## src/rtl/btn_pkg.sv

```systemverilog
// rtl/btn_pkg.sv - shared button IDs and sizing defaults for the button front end
package btn_pkg;

   localparam int N_BTN_DEFAULT      = 5;
   localparam int ID_W_DEFAULT       = 3;
   localparam int FIFO_DEPTH_DEFAULT = 4;

   localparam logic [ID_W_DEFAULT-1:0] BTN_UP     = 3'd0;
   localparam logic [ID_W_DEFAULT-1:0] BTN_DOWN   = 3'd1;
   localparam logic [ID_W_DEFAULT-1:0] BTN_LEFT   = 3'd2;
   localparam logic [ID_W_DEFAULT-1:0] BTN_RIGHT  = 3'd3;
   localparam logic [ID_W_DEFAULT-1:0] BTN_CENTER = 3'd4;

   // Index reached by stepping 'step' places past 'last' around a ring of n buttons.
   function automatic int rr_index(input int last, input int step, input int n);
      return (last + step) % n;
   endfunction

endpackage

```

## src/rtl/evt_fifo.sv

```systemverilog
// rtl/evt_fifo.sv - circular event queue with count/full/empty status
module evt_fifo #(
   parameter int WIDTH = 3,
   parameter int DEPTH = 4
) (
   input  logic                     clk,
   input  logic                     rst,
   input  logic                     push,
   input  logic [WIDTH-1:0]         push_data,
   input  logic                     pop,
   output logic [WIDTH-1:0]         rd_data,
   output logic [$clog2(DEPTH):0]   count,
   output logic                     full,
   output logic                     empty
);

   localparam int PTR_W = $clog2(DEPTH);
   localparam int CNT_W = PTR_W + 1;

   logic [WIDTH-1:0] mem [DEPTH];
   logic [PTR_W-1:0] rd_ptr;
   logic [PTR_W-1:0] wr_ptr;
   logic             do_push;
   logic             do_pop;

   assign full    = (count == CNT_W'(DEPTH));
   assign empty   = (count == '0);
   assign do_push = push && !full;
   assign do_pop  = pop && !empty;
   assign rd_data = mem[rd_ptr];

   // Pointers wrap naturally because DEPTH is a power of two.
   always_ff @(posedge clk or posedge rst) begin
      if (rst) begin
         rd_ptr <= '0;
         wr_ptr <= '0;
         count  <= '0;
      end else begin
         if (do_push)
            wr_ptr <= wr_ptr + 1'b1;
         if (do_pop)
            rd_ptr <= rd_ptr + 1'b1;
         case ({do_push, do_pop})
            2'b10:   count <= count + 1'b1;
            2'b01:   count <= count - 1'b1;
            default: count <= count;
         endcase
      end
   end

   always_ff @(posedge clk) begin
      if (do_push)
         mem[wr_ptr] <= push_data;
   end

endmodule

```

## src/rtl/btn_event_arbiter.sv

```systemverilog
// rtl/btn_event_arbiter.sv - latches button presses and round-robin queues them as IDs
module btn_event_arbiter
   import btn_pkg::*;
#(
   parameter int N_BTN      = N_BTN_DEFAULT,
   parameter int FIFO_DEPTH = FIFO_DEPTH_DEFAULT,
   parameter int ID_W       = ID_W_DEFAULT
) (
   input  logic             clk,
   input  logic             rst,
   input  logic [N_BTN-1:0] btn_pulse,
   input  logic             evt_ready,
   input  logic             clr_ovf,
   output logic             evt_valid,
   output logic [ID_W-1:0]  evt_id,
   output logic [N_BTN-1:0] pending,
   output logic             ovf
);

   localparam int SEL_W = $clog2(N_BTN);
   localparam int CNT_W = $clog2(FIFO_DEPTH) + 1;

   logic [ID_W-1:0]  rr_last;
   logic [ID_W-1:0]  winner;
   logic             found;
   logic             grant;
   logic [N_BTN-1:0] grant_vec;
   logic [N_BTN-1:0] coalesce;
   logic [ID_W-1:0]  head_id;
   logic [CNT_W-1:0] fifo_count;
   logic             fifo_full;
   logic             fifo_empty;
   logic             pop;

   // First pending bit after the last winner, wrapping around the ring.
   always_comb begin
      winner = '0;
      found  = 1'b0;
      for (int k = 1; k <= N_BTN; k++) begin
         if (!found && pending[SEL_W'(rr_index(int'(rr_last), k, N_BTN))]) begin
            found  = 1'b1;
            winner = ID_W'(rr_index(int'(rr_last), k, N_BTN));
         end
      end
   end

   assign grant = found && !fifo_full;

   always_comb begin
      grant_vec = '0;
      for (int i = 0; i < N_BTN; i++)
         grant_vec[i] = grant && (winner == ID_W'(i));
   end

   // A press on a button whose earlier press is still waiting is merged into it.
   assign coalesce  = btn_pulse & pending & ~grant_vec;
   assign pop       = evt_valid && evt_ready;
   assign evt_valid = (fifo_count != '0);
   assign evt_id    = fifo_empty ? '0 : head_id;

   always_ff @(posedge clk or posedge rst) begin
      if (rst) begin
         pending <= '0;
         ovf     <= 1'b0;
         rr_last <= ID_W'(N_BTN - 1);
      end else begin
         pending <= btn_pulse | (pending & ~grant_vec);
         ovf     <= (|coalesce) | (ovf & ~clr_ovf);
         if (grant)
            rr_last <= winner;
      end
   end

   evt_fifo #(
      .WIDTH (ID_W),
      .DEPTH (FIFO_DEPTH)
   ) u_evt_fifo (
      .clk       (clk),
      .rst       (rst),
      .push      (grant),
      .push_data (winner),
      .pop       (pop),
      .rd_data   (head_id),
      .count     (fifo_count),
      .full      (fifo_full),
      .empty     (fifo_empty)
   );

endmodule

```

## config.mk

```make
export PLATFORM = ihp-sg13g2
export DESIGN_NAME = btn_event_arbiter
export DESIGN_NICKNAME = d
export VERILOG_FILES = /design/src/rtl/btn_pkg.sv /design/src/rtl/evt_fifo.sv /design/src/rtl/btn_event_arbiter.sv
export SDC_FILE = /design/constraint.sdc
export NUM_CORES = 1
export LEC_CHECK = 0
export BUFFER_PORTS_ARGS = -buffer_cell sg13g2_buf_2
export CORE_UTILIZATION = 65
export CTS_BUF_LIST = sg13g2_buf_8
export CTS_CLUSTER_DIAMETER = 80
export DETAILED_ROUTE_END_ITERATION = 7
export GPL_TIMING_DRIVEN = 0
export PLACE_DENSITY = 0.86
export SYNTH_ARGS = -nofsm -noshare
export SYNTH_HDL_FRONTEND = slang
export SYNTH_SLANG_ARGS = --single-unit
```

## constraint.sdc

```tcl
create_clock -name clk -period 3 [get_ports clk]
set_input_delay 0.6 -clock clk [delete_from_list [all_inputs] [get_ports clk]]
set_output_delay 0.6 -clock clk [all_outputs]
set_load 0.02 [all_outputs]
```

==> results of run 1 <==
cells in the mapped netlist:
cell      count
a21oi_1      11
and4_1        2
nand2_1      17
nor2_1       13
buf_16        2
nand3b_1      2
or2_2         3
buf_1         6
nand4_1       2
nor2b_2       1
nor2b_1      13
tiehi         1
nor3_2        1
xnor2_1       6
nand2b_1     11
buf_4         2
a221oi_1      7
nor4_1        1
and3_1        2
nor3_1        8
and4_2        1
a22oi_1       8
buf_2         1
buf_8         3
a21o_1        7
mux4_1        4
o21ai_1      20
or2_1         7
and2_1        7
dfrbpq_1     28
nand3_1       5
inv_1        13
and3_2        1
nand2b_2      1
mux2_1       18
registers in the layout (all words and copies together), names as in the netlist:
signal / count
ovf: 1
u_evt_fifo.count: 3
u_evt_fifo.wr_ptr: 2
rr_last: 3
pending: 5
u_evt_fifo.rd_ptr: 2
u_evt_fifo.mem: 12
final cells by class:
type                       count  area, µm²
multi-input combinational    179       2023
tie                           12      87.09
buffer                        14      243.1
fill                         232       1199
clock buffer                   5      117.9
sequential                    28       1372
inverter                      13      70.76
timing repair buffer          32      264.9
critical path: cells and delay by family, from the launching register on:
kind / cells / cell delay, ps
mux: 1 / 180
buf+inv: 7 / 970
compound gates: 2 / 580
simple gates: 4 / 680
flops: 1 / 210
worst paths after layout:
check	cells after the start	end	startpoint
setup / recovery	14	u_evt_fifo.mem[2][1]	rr_last[2]
hold / removal	2	u_evt_fifo.mem[2][0]	u_evt_fifo.mem[2][0]
setup reg to reg	14	u_evt_fifo.mem[2][1]	rr_last[2]
hold reg to reg	2	u_evt_fifo.mem[2][0]	u_evt_fifo.mem[2][0]
max in group asynchronous	3	u_evt_fifo.wr_ptr[1]	rst
min in group asynchronous	3	pending[4]	rst
cell usage in the layout, fill, tap and decap left out, types with 6 or more instances in the layout:
master / netlist / layout
nand2_1: 17 / 17
nor3_1: 8 / 8
nor2_1: 13 / 13
nand2b_1: 11 / 11
buf_8: 3 / 8
buf_2: 1 / 19
a22oi_1: 8 / 8
nor2b_1: 13 / 13
mux2_1: 18 / 18
a21oi_1: 11 / 11
dfrbpq_1: 28 / 28
a221oi_1: 7 / 7
buf_1: 6 / 20
and2_1: 7 / 7
or2_1: 7 / 7
xnor2_1: 6 / 6
a21o_1: 7 / 7
o21ai_1: 20 / 20
inv_1: 13 / 13
tiehi: 1 / 12
through the flow:
stage                     hold slack (ps)  std cells  worst slack (ps)  utilization, %  cell area [µm²]
after floorplan                     262.3        246              1156               -             3796
after global placement              276.2        264             867.8           73.62             3959
after detailed placement            282.7        278             301.2           75.51             4061
after CTS                           291.1        283             284.0           77.70             4179
after global routing                308.2        283             80.09           77.70             4179
final                               286.1        283             251.4           77.70             4179
kinds of logic (layout without fill, tap and decap cells):
kind of cell	count (synthesis)	after routing	share of synthesized area [%]
AO/OA/AOI/OAI	53	53	15.03
flip-flops	28	28	36.92
AND/OR/NAND/NOR	98	98	24.17
other	1	12	0.1953
XOR/XNOR	6	6	2.344
buffers and inverters	27	64	8.448
multiplexers	22	22	12.89
layer usage:
metal	vias to the layer above	part of all wire, %
Metal2	849	48
Metal5	-	0.41
Metal4	2	5.0
Metal1	940	-
Metal3	72	47
==> flow_metrics.py, run 1 <==
metrics = {
    "critical_path": {
        "cp-end-kind": "flop",
        "startpoint_type": "flop",
        "r2r_setup_slack_ps": 250,
        "critical_path.cell_chain": "buf_16 > buf_16 > buf_1 > buf_8 > buf_1 > nor2b_1 > a221oi_1 > and3_2 > nand4_1 > o21ai_1 > buf_8 > buf_1 > nand3b_1 > mux2_1",
        "crit_path_top_delay_cell": "o21ai_1",
        "path_class": "flop to flop",
        "crit_top_cell": "buf_1",
        "critPathArrivalTime_ps": 2770,
        "critPathRequiredTime_ps": 3020,
        "crit_fanout": 8,
        "max_stage_delay_ps": 380,
    },
    "synthesis": {
        "synth_seq_cells": 28,
        "seq_area_frac_synth_pct": 36.92,
        "synth_cells": 235,
        "synth_top_area_share_pct": 36.92,
        "synth_top_cell_by_area": "dfrbpq_1",
        "synth_area_leaders": "dfrbpq_1, mux2_1, o21ai_1",
        "syn_area_per_cell_um2": 15.81,
        "ys_types": 35,
        "yosys_warnings": 1,
        "syn-cell-area_mm2": 0.003716,
    },
    "route": {
        "metal3_length_um": 3318,
        "drtPass1Iterations": 4,
        "via_count": 1863,
        "via_per_inst": 6.583,
        "wl_um": 7080,
        "drc_errors": 0,
        "drt_iter0_markers": 159,
        "wl_metal4_um": 353,
        "wl_metal2_um": 3378,
        "routedWlPerCell_um": 25.02,
        "antenna_left": 0,
    },
    "die": {
        "rows": 19,
        "die_w_um": 110.6,
        "taps": 0,
        "io_pins": 19,
        "dieHeight_um": 110.6,
        "fp.coreArea_mm2": 0.005378,
        "die-area_mm2": 0.01223,
        "initial_utilization_pct": 69.10,
    },
    "sta": {
        "tns_ps": 0,
        "setup_viol": 0,
        "relSlewSlack_pct": 85.35,
        "finalCritPeriodShare_pct": 91.62,
        "clock_skew_ps": 2.523,
        "tightest_slew_ps": 367.2,
        "hold_viol": 0,
        "fin_crit_ps": 2749,
        "slew_viol_final": 0,
        "rsz0062_at_grt": "false",
        "drv_fanout": 0,
        "fmax_mhz": 363.8,
    },
    "global_routing": {
        "busiest_layer": "Metal2",
        "antenna_found_initial": 0,
        "overflow": 0,
        "grt_util_metal3_pct": 13.97,
        "grtUsageTotal_pct": 8.313,
        "grtUsagemetal4_pct": 0.03942,
        "grt_pass1_vias": 1877,
        "grt_max_degree": 9,
        "grtUsagemetal2_pct": 19.98,
        "grt_pass1_wl_um": 11530,
    },
    "cts": {
        "clock_latency_ps": 140,
        "clockBufferDepth": 2,
        "holdBufCountCts": 0,
        "cts_tree": "built",
        "postCtsSetupBuffers": 0,
        "clkTransAtPathRegs_ps": 30,
        "cts_made_buffers": 5,
        "cts_sinks": 28,
        "cts_resized": 0,
        "clockRootBuffer": "buf_8",
        "htreeDepth": 2,
    },
    "layout": {
        "syn_to_final_growth_pct": 12.45,
        "diodes": 0,
        "drive_gt1_share_pct": 13.78,
        "nNetsFinal": 294,
    },
    "placement": {
        "dp_hpwl_um": 5466,
        "portBuffers": 18,
        "gp_congestion": 0.5224,
    },
    "status": {
        "outcome": "completed",
    },
    "run": {
        "drv_cap": 0,
    },
    "worst_hold_path": {
        "hp-class": "flop to flop",
    },
}
Power of run 1 is not shown: default switching activity piles up to over one toggle a cycle in this logic, so the estimate is an artifact.
==> run 2: changes to the inputs <==
CORE_MARGIN = 20   (was unset)
==> run 2 against run 1 <==
  * Core utilization down 0.49 points
  * Critical endpoint unchanged
  * Clock-buffer cell count unchanged
  * Register-to-register slack better by 40 ps
  * Sequential share of layout area unchanged
  * Final cell count unchanged
  * Clock skew about the same
  * Routed wire length down 1.3%
  * Worst setup slack better by 44 ps
  * Flip-flop and latch count unchanged
  * First-iteration DRC count down 14%
  * Critical path depth unchanged
  * Global-route usage down 0.83 points
==> flow_metrics.py, run 2 (synthesis results as in run 1) <==
metrics = {
    "status": {
        "outcome": "completed",
    },
    "layout": {
        "syn_to_final_growth_pct": 12.45,
        "nNetsFinal": 294,
        "final_common_cell": "dfrbpq_1",
        "largest_register_ffs": 12,
        "top_register": "u_evt_fifo.mem",
        "fillCellCount": 238,
        "top_regs": "u_evt_fifo.mem: 12 flops, pending: 5 flops",
        "multi_input_area_mm2": 0.002023,
        "drive_gt1_share_pct": 13.78,
        "final-seq-area_mm2": 0.001372,
        "diodes": 0,
        "final_cell_mix": "dfrbpq_1, buf_1, o21ai_1, buf_2, mux2_1",
    },
    "sta": {
        "fin_crit_ps": 2705,
        "rsz0062_at_grt": "false",
        "setup_viol": 0,
        "clock_skew_ps": 2.134,
        "whs_ps": 295.4,
        "hold_viol": 0,
        "fmax_mhz": 369.7,
        "drv_fanout": 0,
        "relSlewSlack_pct": 84.46,
        "tns_ps": 0,
        "finalCritPeriodShare_pct": 90.16,
        "slew_viol_final": 0,
        "tightest_slew_ps": 389.7,
    },
    "route": {
        "drt_iter0_markers": 137,
        "via_per_inst": 6.378,
        "drtPass1Iterations": 4,
        "routedWlPerCell_um": 24.70,
        "drc_errors": 0,
        "antenna_left": 0,
        "wl_um": 6989,
        "via_count": 1805,
    },
    "global_routing": {
        "grt_max_degree": 9,
        "overflow": 0,
        "grt_pass1_wl_um": 11480,
        "grtUsageTotal_pct": 7.485,
        "antenna_found_initial": 0,
        "grt_pass1_vias": 1801,
    },
    "cts": {
        "cts_resized": 0,
        "clockBufferDepth": 2,
        "cts_made_buffers": 5,
        "cts_tree": "built",
        "holdBufCountCts": 0,
        "clockRootBuffer": "buf_8",
        "postCtsSetupBuffers": 0,
        "cts_sinks": 28,
        "clock_latency_ps": 140,
        "clkTransAtPathRegs_ps": 30,
        "htreeDepth": 2,
    },
    "die": {
        "fp.coreArea_mm2": 0.005412,
        "rows": 19,
        "initial_utilization_pct": 68.66,
        "taps": 0,
        "die_w_um": 115.6,
        "dieHeight_um": 115.6,
        "die-area_mm2": 0.01337,
        "io_pins": 19,
    },
    "critical_path": {
        "startpoint_type": "flop",
        "critPathRequiredTime_ps": 3020,
        "path_class": "flop to flop",
        "critPathArrivalTime_ps": 2730,
        "crit_fanout": 8,
        "cp-end-kind": "flop",
    },
    "run": {
        "drv_cap": 0,
    },
    "placement": {
        "portBuffers": 18,
        "dp_hpwl_um": 5362,
        "gp_congestion": 0.5104,
    },
    "worst_hold_path": {
        "hp-class": "flop to flop",
    },
}
## run 2: routing by layer
layer / track usage [%] / wire [µm] / vias to the layer above
Metal1: - / - / 940
Metal2: 19.61 / 3553 / 776
Metal3: 11.22 / 3012 / 87
Metal4: 0.2465 / 411 / 2
Metal5: 0 / 12 / -
## run 2: area by class of cell
class	instances	share of cell area, %
Multi-Input combinational cell	179	48.42
Sequential cell	28	32.83
Timing Repair Buffer	32	6.340
Buffer	14	5.819
Clock buffer	5	2.822
Tie cell	12	2.084
Inverter	13	1.693
## run 2: worst max-delay path: stages, from the launching register on
cell and delay (ps):
dfrbpq_1 210, buf_16 100, buf_16 60, buf_1 160, buf_8 120, buf_1 150
nor2b_1 60, a221oi_1 200, and3_2 220, nand4_1 210, o21ai_1 390, buf_8 170
buf_1 180, nand3b_1 170, mux2_1 180
## run 2: worst paths after layout
kind / start / to / slack [ps] / depth (start not counted)
max: rr_last[2] / u_evt_fifo.mem[2][1] / 300 / 14
min reg2reg: u_evt_fifo.mem[2][0] / u_evt_fifo.mem[2][0] / 300 / 2
min in group asynchronous: rst / u_evt_fifo.rd_ptr[1] / 660 / 2
max in group asynchronous: rst / u_evt_fifo.wr_ptr[0] / 1790 / 4
max reg2reg: rr_last[2] / u_evt_fifo.mem[2][1] / 300 / 14
min: u_evt_fifo.mem[2][0] / u_evt_fifo.mem[2][0] / 300 / 2
## run 2: per-stage QoR
| stage | instance area, µm² | instances | worst slack [ps] | util [%] |
|---|---|---|---|---|
| 2_1_floorplan | 3796 | 246 | 1156 | - |
| 4_1_cts | 4179 | 283 | 320.3 | 77.20 |
| 3_5_place_dp | 4061 | 278 | 331.4 | 75.03 |
| 6_report | 4179 | 283 | 295.2 | 77.20 |
| 5_1_grt | 4179 | 283 | 104.4 | 77.20 |
| 3_3_place_gp | 3959 | 264 | 858.3 | 73.15 |
Power of run 2 is left out for the same reason.
==> run 3: changes to the inputs <==
BUFFER_PORTS_ARGS = -buffer_cell sg13g2_buf_4   (was -buffer_cell sg13g2_buf_2)
==> run 3 against run 2 <==
  * Via count is 1.3% higher
  * Critical path depth did not move
  * First-iteration DRC count is 68% higher
  * Worst setup slack worse by 19 ps
  * Sequential share of layout area shrank 0.75 points
  * Final cell count stayed put
  * Fmax fell by 0.69%
  * Worst hold slack lost 4.9 ps
  * Die area did not move
  * Global-route usage fell by 0.38 points
  * Clock skew about the same
  * Final area increased by 2.3%
  * Highest routed layer is now Metal4
==> flow_metrics.py, run 3 (synthesis results as in run 1) <==
metrics = {
    "sta": {
        "setup_viol": 0,
        "hold_viol": 0,
        "whs_ps": 290.5,
        "tns_ps": 0,
        "clock_skew_ps": 2.228,
        "fin_crit_ps": 2724,
        "finalCritPeriodShare_pct": 90.79,
        "drv_fanout": 0,
        "tightest_slew_ps": 372.0,
        "fmax_mhz": 367.2,
        "rsz0062_at_grt": "false",
        "slew_viol_final": 0,
        "relSlewSlack_pct": 85.16,
    },
    "critical_path": {
        "cp-end-kind": "flop",
        "path_class": "flop to flop",
        "r2r_start": "rr_last[2]",
        "crit_fanout": 8,
        "max_stage_delay_ps": 380,
        "critical_path.cell_chain": "buf_16 > buf_16 > buf_1 > buf_8 > buf_1 > nor2b_1 > a221oi_1 > and3_2 > nand4_1 > o21ai_1 > buf_8 > buf_1 > nand3b_1 > mux2_1",
        "startpoint_type": "flop",
        "r2r_end": "u_evt_fifo.mem[2][1]",
        "ff2ff_path_depth": 14,
        "critPathRequiredTime_ps": 3020,
        "crit_buf_inv": 7,
        "critPathArrivalTime_ps": 2750,
        "crit_family": "buffers and inverters",
        "r2r_setup_slack_ps": 280,
        "crit_top_cell": "buf_1",
        "crit_path_top_delay_cell": "o21ai_1",
    },
    "die": {
        "initial_utilization_pct": 68.66,
        "taps": 0,
        "die_w_um": 115.6,
        "fp.coreArea_mm2": 0.005412,
        "rows": 19,
        "io_pins": 19,
        "die-area_mm2": 0.01337,
        "dieHeight_um": 115.6,
    },
    "global_routing": {
        "grt_max_degree": 9,
        "antenna_found_initial": 0,
        "grt_pass1_wl_um": 10990,
        "grt_pass1_vias": 1758,
        "grtUsageTotal_pct": 7.100,
        "overflow": 0,
    },
    "power_and_ir_drop": {
        "vdd_ir_drop_max_v": 0.005834,
        "total_power_w": 0.002396,
        "powerDensity_mw_per_mm2": 560.3,
        "leakagePower_nw": 103.0,
    },
    "route": {
        "drt_iter0_markers": 230,
        "routedWlPerCell_um": 24.06,
        "drtPass1Iterations": 4,
        "wl_um": 6810,
        "antenna_left": 0,
        "via_count": 1829,
        "drc_errors": 0,
        "via_per_inst": 6.463,
    },
    "layout": {
        "syn_to_final_growth_pct": 15.09,
        "final_cell_mix": "dfrbpq_1, buf_4, buf_1, o21ai_1, mux2_1",
        "final_area_mm2": 0.004277,
        "layout.cells.non_filler": 283,
        "largest_register_ffs": 12,
        "top_regs": "u_evt_fifo.mem: 12 flops, pending: 5 flops",
        "fillCellCount": 223,
        "diodes": 0,
        "nNetsFinal": 294,
        "top_register": "u_evt_fifo.mem",
        "final_common_cell": "dfrbpq_1",
        "drive_gt1_share_pct": 13.78,
    },
    "worst_hold_path": {
        "hp-class": "flop to flop",
        "whs_path_depth": 2,
        "hp-start": "u_evt_fifo.mem[2][0]",
        "hold_end": "u_evt_fifo.mem[2][0]",
    },
    "cts": {
        "htreeDepth": 2,
        "clock_latency_ps": 140,
        "clkTransAtPathRegs_ps": 30,
        "cts_made_buffers": 5,
        "holdBufCountCts": 0,
        "postCtsSetupBuffers": 0,
        "cts_sinks": 28,
        "cts_resized": 0,
        "clockRootBuffer": "buf_8",
        "clockBufferDepth": 2,
        "cts_tree": "built",
    },
    "placement": {
        "dp_cells": 278,
        "dp_hpwl_um": 5180,
        "portBuffers": 18,
        "placed_area_mm2": 0.004159,
        "gp_congestion": 0.5119,
    },
    "status": {
        "outcome": "completed",
    },
    "run": {
        "drv_cap": 0,
    },
}
## run 3: cell types whose count changed in the layout (fill, tap and decap cells not counted)
cell and delta:
buf_2 -18, buf_4 +18
## run 3: where the power goes
group	total [W]	switching (W)	internal, W
logic	0.00136	0.000692	0.000670
registers	0.000833	0.0000823	0.000750
clock network	0.000202	0.0000788	0.000123
total	0.00240	0.000853	0.00154
## run 3: cell type report
class	instances	area, µm²	share of cell area [%]
Multi-Input combinational cell	179	2023	47.31
Sequential cell	28	1372	32.07
Timing Repair Buffer	32	362.9	8.485
Buffer	14	243.1	5.685
Clock buffer	5	117.9	2.758
Tie cell	12	87.09	2.036
Inverter	13	70.76	1.655
## run 3: worst max-delay path by stage
stage                     startpoint                    to  slack, ps  cells past startpoint
final                     rr_last[2]  u_evt_fifo.mem[2][1]        280                     14
after global routing      rr_last[2]  u_evt_fifo.mem[2][1]         30                     14
after CTS                 rr_last[2]  u_evt_fifo.mem[2][1]        280                     14
after detailed placement  rr_last[2]  u_evt_fifo.mem[2][1]        310                     14
after global placement    rr_last[2]  u_evt_fifo.mem[2][2]        860                     10
after floorplan           rr_last[2]  u_evt_fifo.mem[2][1]       1160                     10
## run 3: worst min-delay path, delay by kind of cell (launching register included)
family / cells / cell delay [ps]
AO/OA/AOI/OAI: 1 / 40
flip-flops: 1 / 180
AND/OR/NAND/NOR: 1 / 40
## run 3: through the flow
| step | setup slack (ps) | utilization [%] |
|---|---|---|
| floorplan | 1156 | - |
| global placement | 865.0 | 74.96 |
| detailed placement | 309.8 | 76.84 |
| CTS | 282.6 | 79.01 |
| global route | 26.04 | 79.01 |
| finish | 276.4 | 79.01 |
## run 3: routing by layer
layer   routed length (µm)  GRT usage (%)
Metal5                   0              0
Metal4                 349        0.03521
Metal3                3056          10.82
Metal2                3404          18.56
No activity file was read; power rests on OpenSTA's default activity.
